`src/rtl/carfield_reg_apb_demux.sv`:
```
// Regbus-to-APB3 bridge with a 1:N select demux for the carfield APB peripherals
// (SystemTimer, AdvancedTimer, SystemWdt, CAN, HyperBus). One transaction at a time.
// Optional ACCESS-phase timeout: define CARFIELD_APB_TIMEOUT_EN.
module carfield_reg_apb_demux #(
    parameter int unsigned AddrWidth     = 32,
    parameter int unsigned DataWidth     = 32,
    parameter int unsigned NumApbMst     = 5,
    parameter int unsigned TimeoutCycles = 256
) (
    input  logic                           clk_i,
    input  logic                           rst_ni,
    input  logic                           reg_valid_i,
    input  logic                           reg_write_i,
    input  logic [AddrWidth-1:0]           reg_addr_i,
    input  logic [DataWidth-1:0]           reg_wdata_i,
    input  logic [DataWidth/8-1:0]         reg_wstrb_i,
    output logic                           reg_ready_o,
    output logic [DataWidth-1:0]           reg_rdata_o,
    output logic                           reg_error_o,
    output logic [NumApbMst-1:0]           apb_psel_o,
    output logic                           apb_penable_o,
    output logic                           apb_pwrite_o,
    output logic [AddrWidth-1:0]           apb_paddr_o,
    output logic [DataWidth-1:0]           apb_pwdata_o,
    output logic [DataWidth/8-1:0]         apb_pstrb_o,
    output logic [2:0]                     apb_pprot_o,
    input  logic [NumApbMst*DataWidth-1:0] apb_prdata_i,
    input  logic [NumApbMst-1:0]           apb_pready_i,
    input  logic [NumApbMst-1:0]           apb_pslverr_i
);

    localparam int unsigned StrbWidth  = DataWidth / 8;
    localparam int unsigned IdxWidth   = (NumApbMst > 1) ? $clog2(NumApbMst) : 1;
    localparam int unsigned MapSize    = 5;
    localparam int unsigned MapEntries = (NumApbMst < MapSize) ? NumApbMst : MapSize;

    // Address map indexed by peripheral id: hit iff start <= addr < end.
    localparam logic [31:0] MapStart [MapSize] = '{
        32'h2000_4000, 32'h2000_5000, 32'h2000_7000, 32'h2000_1000, 32'h2000_9000
    };
    localparam logic [31:0] MapEnd [MapSize] = '{
        32'h2000_5000, 32'h2000_6000, 32'h2000_8000, 32'h2000_2000, 32'h2000_A000
    };

    // A timeout shorter than two cycles cannot distinguish a slow target from a dead one.
    if (TimeoutCycles < 2) begin : g_bad_timeout
        $error("TimeoutCycles must be >= 2");
    end

    typedef enum logic [1:0] {
        StIdle,
        StSetup,
        StAccess,
        StDone
    } state_e;

    state_e                 state;
    logic [IdxWidth-1:0]    sel_idx;
    logic                   dec_hit;
    logic [IdxWidth-1:0]    dec_idx;
    logic [DataWidth-1:0]   prdata_slot [NumApbMst];
    logic [DataWidth-1:0]   sel_prdata;
    logic                   sel_pready;
    logic                   sel_pslverr;

`ifdef CARFIELD_APB_TIMEOUT_EN
    localparam int unsigned CntWidth = $clog2(TimeoutCycles + 1);
    logic [CntWidth-1:0]    tmo_cnt;
`endif

    assign apb_pprot_o = 3'b000;

    // Split the flat read-data bus into per-target slots.
    for (genvar g = 0; g < NumApbMst; g++) begin : g_prdata_slot
        assign prdata_slot[g] = apb_prdata_i[g*DataWidth +: DataWidth];
    end

    // Response signals of the latched target only; everyone else is ignored.
    assign sel_prdata  = prdata_slot[sel_idx];
    assign sel_pready  = apb_pready_i[sel_idx];
    assign sel_pslverr = apb_pslverr_i[sel_idx];

    // Address decode; scanning downward lets the lowest index win on overlap.
    always_comb begin
        dec_hit = 1'b0;
        dec_idx = '0;
        for (int i = int'(MapEntries) - 1; i >= 0; i--) begin
            if ((reg_addr_i >= AddrWidth'(MapStart[i])) && (reg_addr_i < AddrWidth'(MapEnd[i]))) begin
                dec_hit = 1'b1;
                dec_idx = IdxWidth'(i);
            end
        end
    end

    // Transaction FSM with registered regbus response and APB request outputs.
    always_ff @(posedge clk_i or negedge rst_ni) begin
        if (!rst_ni) begin
            state         <= StIdle;
            sel_idx       <= '0;
            reg_ready_o   <= 1'b0;
            reg_rdata_o   <= '0;
            reg_error_o   <= 1'b0;
            apb_psel_o    <= '0;
            apb_penable_o <= 1'b0;
            apb_pwrite_o  <= 1'b0;
            apb_paddr_o   <= '0;
            apb_pwdata_o  <= '0;
            apb_pstrb_o   <= '0;
`ifdef CARFIELD_APB_TIMEOUT_EN
            tmo_cnt       <= '0;
`endif
        end else begin
            case (state)
                StIdle: begin
                    if (reg_valid_i) begin
                        if (dec_hit) begin
                            state        <= StSetup;
                            sel_idx      <= dec_idx;
                            apb_psel_o   <= NumApbMst'(1) << dec_idx;
                            apb_pwrite_o <= reg_write_i;
                            apb_paddr_o  <= reg_addr_i;
                            apb_pwdata_o <= reg_wdata_i;
                            apb_pstrb_o  <= reg_write_i ? reg_wstrb_i : StrbWidth'(0);
                        end else begin
                            // Decode miss: answer directly, never touch the APB side.
                            state       <= StDone;
                            reg_ready_o <= 1'b1;
                            reg_error_o <= 1'b1;
                            reg_rdata_o <= '0;
                        end
                    end
                end
                StSetup: begin
                    state         <= StAccess;
                    apb_penable_o <= 1'b1;
`ifdef CARFIELD_APB_TIMEOUT_EN
                    tmo_cnt       <= '0;
`endif
                end
                StAccess: begin
                    if (sel_pready) begin
                        state         <= StDone;
                        apb_psel_o    <= '0;
                        apb_penable_o <= 1'b0;
                        reg_ready_o   <= 1'b1;
                        reg_rdata_o   <= apb_pwrite_o ? DataWidth'(0) : sel_prdata;
                        reg_error_o   <= sel_pslverr;
                    end
`ifdef CARFIELD_APB_TIMEOUT_EN
                    else if (tmo_cnt == CntWidth'(TimeoutCycles - 1)) begin
                        // Counter would reach TimeoutCycles: abandon the target.
                        state         <= StDone;
                        apb_psel_o    <= '0;
                        apb_penable_o <= 1'b0;
                        reg_ready_o   <= 1'b1;
                        reg_rdata_o   <= '0;
                        reg_error_o   <= 1'b1;
                    end else begin
                        tmo_cnt <= tmo_cnt + CntWidth'(1);
                    end
`endif
                end
                StDone: begin
                    state       <= StIdle;
                    reg_ready_o <= 1'b0;
                    reg_rdata_o <= '0;
                    reg_error_o <= 1'b0;
                end
                default: begin
                    state <= StIdle;
                end
            endcase
        end
    end

endmodule

```
`config.mk`:
```
export PLATFORM = ihp-sg13g2
export DESIGN_NAME = carfield_reg_apb_demux
export DESIGN_NICKNAME = d
export VERILOG_FILES = /design/src/rtl/carfield_reg_apb_demux.sv
export SDC_FILE = /design/constraint.sdc
export NUM_CORES = 1
export LEC_CHECK = 0
export BUFFER_PORTS_ARGS = -buffer_cell sg13g2_buf_1
export CAP_MARGIN = 20
export CORE_MARGIN = 22
export CORE_UTILIZATION = 45
export CTS_CLUSTER_DIAMETER = 120
export CTS_CLUSTER_SIZE = 5
export DETAILED_ROUTE_END_ITERATION = 16
export PLACE_DENSITY = 0.84
export SYNTH_ARGS = -nofsm -noshare
export SYNTH_HDL_FRONTEND = slang
export SYNTH_SLANG_ARGS = --single-unit
export TNS_END_PERCENT = 5
```
`constraint.sdc`:
```
create_clock -name clk_i -period 1.8 [get_ports clk_i]
set_input_delay 0.54 -clock clk_i [delete_from_list [all_inputs] [get_ports clk_i]]
set_output_delay 0.54 -clock clk_i [all_outputs]
set_load 0.1 [all_outputs]
```
Word level (Yosys, flattened, before mapping)
Index checks and enable logic that the tools add are counted.
{"block": "totals", "output_inout_bits": 112, "rom_bits": 0, "latchBits": 0, "n_memories": 0, "inputBits": 242, "register_bits": 114, "ram_bits": 0}
{"block": "classes", "add_sub_neg": 0, "reduce_logical": 14, "n_shift": 1, "n_div": 0, "mul": 0, "n_bitwise": 1, "n_lt_le_gt_ge": 12, "n_eq_ne": 7, "muxes": 39}
{"operator": "32-bit 2-to-1 mux", "count": 6}
{"operator": "32-bit by 30-bit greater-or-equal comparator with 1-bit output (second input constant)", "count": 5}
{"operator": "32-bit by 30-bit less-than comparator with 1-bit output (second input constant)", "count": 5}
{"operator": "32-bit binary-select mux with 3-bit select", "count": 1}
{"operator": "32-bit case mux with 3 select lines", "count": 1}
{"operator": "3-bit 2-to-1 mux", "count": 5}
{"operator": "5-bit 2-to-1 mux", "count": 3}
{"operator": "1-bit 2-to-1 mux", "count": 12}
{"operator": "5-bit case mux with 2 select lines", "count": 1}
{"operator": "2-bit != test (second input constant)", "count": 4}
{"operator": "2-bit case mux with 4 select lines", "count": 1}
{"operator": "4-bit AND reduction", "count": 2}
{"operator": "1-bit binary-select mux with 3-bit select", "count": 2}
{"operator": "2-bit 2-to-1 mux", "count": 3}
{"operator": "1-bit case mux with 3 select lines", "count": 2}
{"operator": "1-bit logical AND", "count": 5}
{"operator": "1-bit by 3-bit left shift with 5-bit output (first input constant)", "count": 1}
{"operator": "2-bit equality test (second input constant)", "count": 2}
{"operator": "4-bit greater-or-equal comparator (second input constant)", "count": 1}
{"operator": "3-bit by 4-bit less-than comparator with 1-bit output (second input constant)", "count": 1}
{"operator": "4-bit 2-to-1 mux", "count": 1}
{"operator": "3-bit inverter with 4-bit output", "count": 1}
{"operator": "2-bit AND reduction", "count": 2}
{"operator": "2-bit nonzero test", "count": 2}
{"operator": "5 further kinds", "count": 5}

Logic depth before layout (Yosys ltp)
Gate-level depths: netlist (run 1).
{"block": "logic_depth", "depth_word": 11, "ltp_mapped": 10}

Least setup slack after synthesis (run 1)
OpenSTA, ideal clock, no wires.
{"block": "synth_timing", "kind": "input to register", "from": "input reg_addr_i[17]", "to": "register apb_paddr_o[0]", "path_slack_ps": 292, "t_arrival_ps": 1384, "cell_stages": 7, "path_buffers": 3, "cell_sequence": "nor4_1 -> nand4_1 -> or4_1 -> buf_1 -> buf_8 -> buf_8 -> mux2_1"}
{"block": "synth_via", "elab_chain_cells": 8}
{"item": "start, declared", "line": "14", "source": "input logic [AddrWidth-1:0] reg_addr_i,"}
{"item": "32-bit by 30-bit greater-or-equal comparator with 1-bit output / 32-bit by 30-bit less-than comparator with 1-bit output (equally long branches)", "line": "88", "source": "if ((reg_addr_i >= AddrWidth'(MapStart[i])) && (reg_addr_i < AddrWidth'(MapEnd[i]))) begin"}
{"item": "1-bit logical AND", "line": "88"}
{"item": "1-bit 2-to-1 mux (4 in series)", "line": "88"}
{"item": "1-bit 2-to-1 mux *", "line": "88"}
{"item": "3-bit AND reduction (no line) *"}
{"item": "end signal, assigned", "line": "121", "source": "apb_paddr_o <= reg_addr_i;"}
{"item": "end, declared", "line": "23", "source": "output logic [AddrWidth-1:0] apb_paddr_o,"}
Every way passes the cells marked *; elsewhere a longest branch is shown, timed or not.
A chain may end at the register's enable or synchronous reset.

Worst setup path in the final report (run 1)
{"block": "layout_timing", "from": "register sel_idx[1]", "to": "register reg_rdata_o[30]"}
{"block": "layout_via", "elab_chain_cells": 7}
{"item": "start, declared", "line": "58", "source": "logic [IdxWidth-1:0] sel_idx;"}
{"item": "start signal, assigned", "line": "118", "source": "sel_idx <= dec_idx;"}
{"item": "3-bit inverter with 4-bit output (not written as such)", "line": "79", "source": "assign sel_prdata = prdata_slot[sel_idx];"}
{"item": "32-bit binary-select mux with 3-bit select", "line": "79"}
{"item": "32-bit 2-to-1 mux (not written as such) (2 in series)", "line": "79"}
{"item": "32-bit 2-to-1 mux", "line": "146", "source": "reg_rdata_o <= apb_pwrite_o ? DataWidth'(0) : sel_prdata;"}
{"item": "32-bit 2-to-1 mux", "line": "141", "source": "if (sel_pready) begin"}
{"item": "32-bit case mux with 3 select lines", "line": "113", "source": "case (state)"}
{"item": "end signal, assigned", "line": "146"}
{"item": "end, declared", "line": "18", "source": "output logic [DataWidth-1:0] reg_rdata_o,"}
Parallel ways exist; a longest one is shown, timed or not. The select of a mux whose other input is x is not followed.

==> impl_metrics.tcl, run 1 <==
set metrics [dict create \
    power.density_nw_per_um2 609.7 \
    grt_pass1_wl_um 52440 \
    failed_checks "fanout limit" \
    start_kind "register" \
    post-route-period-util_pct 87.31 \
    cts.repair.resized 0 \
    synth-seq-cells 114 \
    first_global_vias 6696 \
    nNetsFinal 1328 \
    min_period_ns 1.572 \
    cts_buffers 49 \
    postSynthCellCount 640 \
    drt-initial-drc-count 420 \
    avgSynthCellArea_um2 18.09 \
    dr.pass1.iters 5 \
    avgViaCountPerCell 6.010 \
    io_buffers 350 \
    path_buf_inv 2 \
    cts_setup_buffers 0 \
    clockRootBuffer "buf_8" \
    ys_types 29 \
    fin_ws_ns 0.2285 \
    path_max_fanout 8 \
    fin_tns_setup_ns 0 \
    coreArea_um2 25450 \
    cts_sinks 114 \
    antenna_found_initial 0 \
    yosysWarningCount 1 \
    gp_congestion 0.6534 \
    crit_path_end_kind "register" \
    final_cell_mix "buf_1, dfrbpq_1, nand2_1" \
    clockBufferDepth 3 \
    max_freq_ghz 0.6363 \
    rsz0062_at_grt "no" \
    cts_tree "built" \
    htreeDepth 5 \
    ir_drop_mv 11.43 \
    crit_path_cell_trace "mux2_1 -> and2_1 -> a221oi_1 -> buf_2 -> buf_1 -> nand2_1 -> a221oi_1" \
    fin_cells 1098 \
    drive_above_1_share_pct 7.104 \
    syn2layout_area_growth_pct 37.33 \
    status "complete, but fails checks" \
    ant_nets 0 \
    clk_pin_slew_worst_paths_ns 0.03 \
    drv_slew 0 \
    wirelength_um 36150 \
    io_pins 354 \
    insertion_delay_ns 0.37 \
    synth_area_um2 11580 \
    p_total_mw 9.694 \
    nWellTaps 0 \
    yosysSeqAreaShare_pct 48.24 \
    slowest_stage "dfrbpq_1" \
    row_count 42 \
    grt_max_degree 17 \
    dpl.cell_count 1035 \
    antenna_cells 0 \
    finalSetupViolCount 0 \
    detail_route.wl_per_cell_um 32.93 \
    holdBufCountCts 0 \
    finalHoldViolCount 0 \
    grt.overflow.total 0 \
    dp_hpwl_um 28260 \
    die_area_um2 41780 \
    dieHeight_um 204.4 \
    slowest_delay_ns 0.28 \
    timing.critical_path.mode_cell "a221oi_1" \
    critPathTopFamily "compound AO/OA/AOI/OAI gates" \
    hp-class "reg -> reg" \
    crit_arrival_ns 1.78 \
    critical_path_class "reg -> reg" \
    p_leak_nw 716.3 \
    final_common_cell "buf_1" \
    fin_skew_ns 0.01806 \
    start_util_pct 45.49 \
    drc 0 \
    slew_headroom_pct 81.15 \
    cp.required_ns 2.00 \
    synth-main-ff-cell "dfrbpq_1" \
    num_vias 6599 \
    dp_worst_setup_slack_ns 0.008121 \
    drv_fanout 1 \
    die_w_um 204.4 \
    timing.hold.ws_ns 0.2704 \
    worst_pin_slew_ns 0.4727 \
    cap_violations 0 \
    grt.total_usage_pct 11.29 \
]
worst register-to-register path, delay by kind of cell (launching register included):
family | cells | stage delay [ns]
mux | 1 | 0.22
flops | 1 | 0.28
simple gates | 2 | 0.18
compound gates | 2 | 0.37
buf+inv | 2 | 0.36
cells in the mapped netlist, drive strengths merged, types with 2 or more instances:
| cell | n | area (um^2) |
|---|---|---|
| nand2b | 70 | 635.0 |
| buf | 65 | 718.5 |
| or4 | 2 | 29.03 |
| nor2 | 7 | 54.43 |
| a21o | 3 | 38.10 |
| o21ai | 11 | 99.79 |
| and2 | 19 | 172.4 |
| mux2 | 82 | 1488 |
| or2 | 3 | 27.22 |
| nor2b | 5 | 45.36 |
| a221oi | 65 | 943.5 |
| or3 | 36 | 457.2 |
| a22oi | 3 | 32.55 |
| a21oi | 39 | 353.8 |
| dfrbpq | 114 | 5585 |
| nand3 | 6 | 54.43 |
| nand2 | 85 | 616.9 |
| inv | 9 | 48.99 |
| nand4 | 3 | 32.66 |
| nor4 | 8 | 87.09 |
layout make-up:
cell class,instances,area [um^2]
Tie cell,3,21.77
Fill cell,1229,9553
Clock inverter,14,76.20
Clock buffer,49,1504
Sequential cell,114,5585
Multi-Input combinational cell,451,5218
Timing Repair Buffer,458,3446
Inverter,9,48.99
flip-flops by register name, summed over array words and instances (netlist names):
register and cells:
apb_paddr_o 32, apb_penable_o 1, apb_psel_o 5, apb_pstrb_o 4, apb_pwdata_o 32, apb_pwrite_o 1, reg_error_o 1, reg_rdata_o 32
reg_ready_o 1, sel_idx 3, state 2
cells by family (layout without fill, tap and decap cells):
family	count (synthesis)	count (layout)	synth area share, %
compound gates	121	121	12.68
xor+xnor	1	1	0.1254
buf+inv	74	530	6.629
flops	114	114	48.24
mux	82	82	12.85
other cells	1	3	0.06269
simple gates	247	247	19.42
final timing paths:
path / from / to / slack (ns) / cells after the start
max in group asynchronous: rst_ni / apb_paddr_o[16] / 0.55 / 5
min: apb_paddr_o[20] / apb_paddr_o[20] / 0.27 / 1
max: sel_idx[1] / reg_rdata_o[30] / 0.23 / 7
min reg2reg: apb_paddr_o[20] / apb_paddr_o[20] / 0.27 / 1
max reg2reg: sel_idx[1] / reg_rdata_o[30] / 0.23 / 7
min in group asynchronous: rst_ni / apb_paddr_o[17] / 0.50 / 1
stage by stage:
step | instance area, um^2 | utilization (%)
CTS | 15900 | 62.47
detailed placement | 14320 | 56.26
finish | 15900 | 62.47
global placement | 14300 | 56.17
floorplan | 11590 | -
global route | 15900 | 62.47
per-layer routing:
metal,vias to the layer above,GRT usage (%),wire length (um)
Metal5,-,0,60
Metal3,161,18.18,16850
Metal1,3290,-,-
Metal4,4,0.04255,961
Metal2,3144,28.01,18290
power by group:
group,internal (mW),switching [mW]
logic,0.555,1.49
registers,3.81,0.131
clock network,2.65,1.06
total,7.01,2.68
No activity file was read; power rests on OpenSTA's default activity.
==> run 2: changes to the inputs <==
--- a/config.mk
+++ b/config.mk
@@ -8,11 +8,11 @@
 export BUFFER_PORTS_ARGS = -buffer_cell sg13g2_buf_1
 export CAP_MARGIN = 20
 export CORE_MARGIN = 22
-export CORE_UTILIZATION = 45
+export CORE_UTILIZATION = 48
 export CTS_CLUSTER_DIAMETER = 120
 export CTS_CLUSTER_SIZE = 5
 export DETAILED_ROUTE_END_ITERATION = 16
-export PLACE_DENSITY = 0.84
+export PLACE_DENSITY = 0.88
 export SYNTH_ARGS = -nofsm -noshare
 export SYNTH_HDL_FRONTEND = slang
 export SYNTH_SLANG_ARGS = --single-unit
==> impl_metrics.tcl, run 2 (same netlist as run 1, synthesis figures left out) <==
set metrics [dict create \
    status "complete, but fails checks" \
    failed_checks "fanout limit" \
    drive_above_1_share_pct 7.650 \
    die_w_um 199.3 \
    avgViaCountPerCell 5.845 \
    timing.hold.ws_ns 0.2666 \
    holdBufCountCts 0 \
    path_buf_inv 4 \
    wl_metal3_um 16180 \
    nNetsFinal 1328 \
    r2r_cells 8 \
    nWellTaps 0 \
    min_period_ns 1.533 \
    p_total_mw 9.704 \
    insertion_delay_ns 0.36 \
    cp.required_ns 2.02 \
    num_vias 6418 \
    die_area_um2 39720 \
    cts_setup_buffers 0 \
    detail_route.wl_per_cell_um 31.83 \
    io_buffers 350 \
    r2r-end "reg_rdata_o[26]" \
    power.density_nw_per_um2 606.8 \
    multi_input_area_um2 5218 \
    antenna_cells 0 \
    top_regs "apb_paddr_o: 32 flops, apb_pwdata_o: 32 flops, reg_rdata_o: 32 flops" \
    r2r_start "sel_idx[1]" \
    finalSetupViolCount 0 \
    crit_path_end_kind "register" \
    num-fill-cells 1066 \
    metal4_length_um 1284 \
    p_leak_nw 589.7 \
    dp_hpwl_um 28640 \
    io_pins 354 \
    p_comb_share_pct 21.4 \
    htreeDepth 5 \
    dieHeight_um 199.3 \
    rrSetupSlack_ns 0.27 \
    coreArea_um2 23440 \
    rsz0062_at_grt "no" \
    finalHoldViolCount 0 \
    drv_slew 0 \
    antenna_found_initial 0 \
    syn2layout_area_growth_pct 38.14 \
    clockRootBuffer "buf_8" \
    timing.critical_path.mode_cell "buf_1" \
    power_frac_seq_pct 40.6 \
    post-route-period-util_pct 85.15 \
    hp-class "reg -> reg" \
    ant_nets 0 \
    grt.total_usage_pct 11.51 \
    final_area_um2 15990 \
    path_max_fanout 7 \
    crit_path_cell_trace "buf_8 -> buf_1 -> buf_1 -> buf_1 -> mux2_1 -> a221oi_1 -> or3_1 -> a221oi_1" \
    grt_pass1_wl_um 50710 \
    cts_sinks 114 \
    wl_metal2_um 17480 \
    fin_skew_ns 0.009451 \
    slowest_stage "dfrbpq_1" \
    dr.pass1.iters 4 \
    internal-power_mw 7.047 \
    cap_violations 0 \
    crit_arrival_ns 1.75 \
    fin_cells 1098 \
    row_count 40 \
    slowest_delay_ns 0.23 \
    wirelength_um 34950 \
    ir_drop_mv 37.48 \
    critPathTopFamily "buffers and inverters" \
    clockBufferDepth 3 \
    placed_area_um2 14410 \
    start_util_pct 49.39 \
    grt_max_degree 17 \
    critical_path_class "reg -> reg" \
    max_freq_ghz 0.6524 \
    first_global_vias 6557 \
    cts_buffers 49 \
    drt-initial-drc-count 330 \
    gp_congestion 0.6626 \
    switching_power_mw 2.657 \
    grt.overflow.total 0 \
    power_frac_clock_pct 38.0 \
    hold_end "apb_paddr_o[19]" \
    start_kind "register" \
    cts.repair.resized 0 \
    drc 0 \
    whs_path_depth 1 \
    p_sw_share_pct 27.37 \
    dpl.cell_count 1035 \
    slew_headroom_pct 81.38 \
    worst_pin_slew_ns 0.4669 \
    cts_tree "built" \
    drv_fanout 1 \
    clk_pin_slew_worst_paths_ns 0.02 \
    path_depth 8 \
    hp-start "apb_paddr_o[19]" \
    regArea_um2 5585 \
    final_cell_mix "buf_1, dfrbpq_1, nand2_1" \
    final_common_cell "buf_1" \
    fin_tns_setup_ns 0 \
]
==> run 2: worst max-delay path by stage <==
| stage | end | from |
|---|---|---|
| CTS | reg_rdata_o[26] | sel_idx[1] |
| detailed placement | reg_rdata_o[30] | apb_pready_i[3] |
| global route | reg_rdata_o[21] | sel_idx[1] |
| finish | reg_rdata_o[26] | sel_idx[1] |
| global placement | reg_rdata_o[1] | apb_pready_i[1] |
| floorplan | apb_paddr_o[0] | reg_addr_i[17] |
==> run 2: layout make-up <==
type | instances | area share [%]
clock buffer | 49 | 9.404
clock inverter | 14 | 0.4765
inverter | 9 | 0.3063
multi-input combinational | 451 | 32.63
sequential | 114 | 34.92
tie | 3 | 0.1361
timing repair buffer | 458 | 22.13
==> run 2: metrics by stage <==
stage / setup slack (ns) / utilization, %
finish: 0.2673 / 68.23
floorplan: 0.2918 / -
global route: 0.09535 / 68.23
global placement: 0.09562 / 61.49
detailed placement: 0.04150 / 61.49
CTS: 0.2694 / 68.23
==> run 2: per-layer routing <==
metal	track usage, %	up-vias	share of wire (%)
Metal3	18.53	187	46
Metal1	-	3294	-
Metal4	0.4734	2	3.7
Metal2	28.16	2935	50
Metal5	0	-	0
==> run 2: power groups by stage <==
stage	registers, mW	logic, mW	clock network (mW)
6_report	3.94	2.08	3.69
5_1_grt	3.96	2.20	3.85
4_1_cts	3.94	2.08	3.71
3_5_place_dp	3.96	2.07	0
3_3_place_gp	3.96	2.04	0
2_1_floorplan	4.77	0.720	0
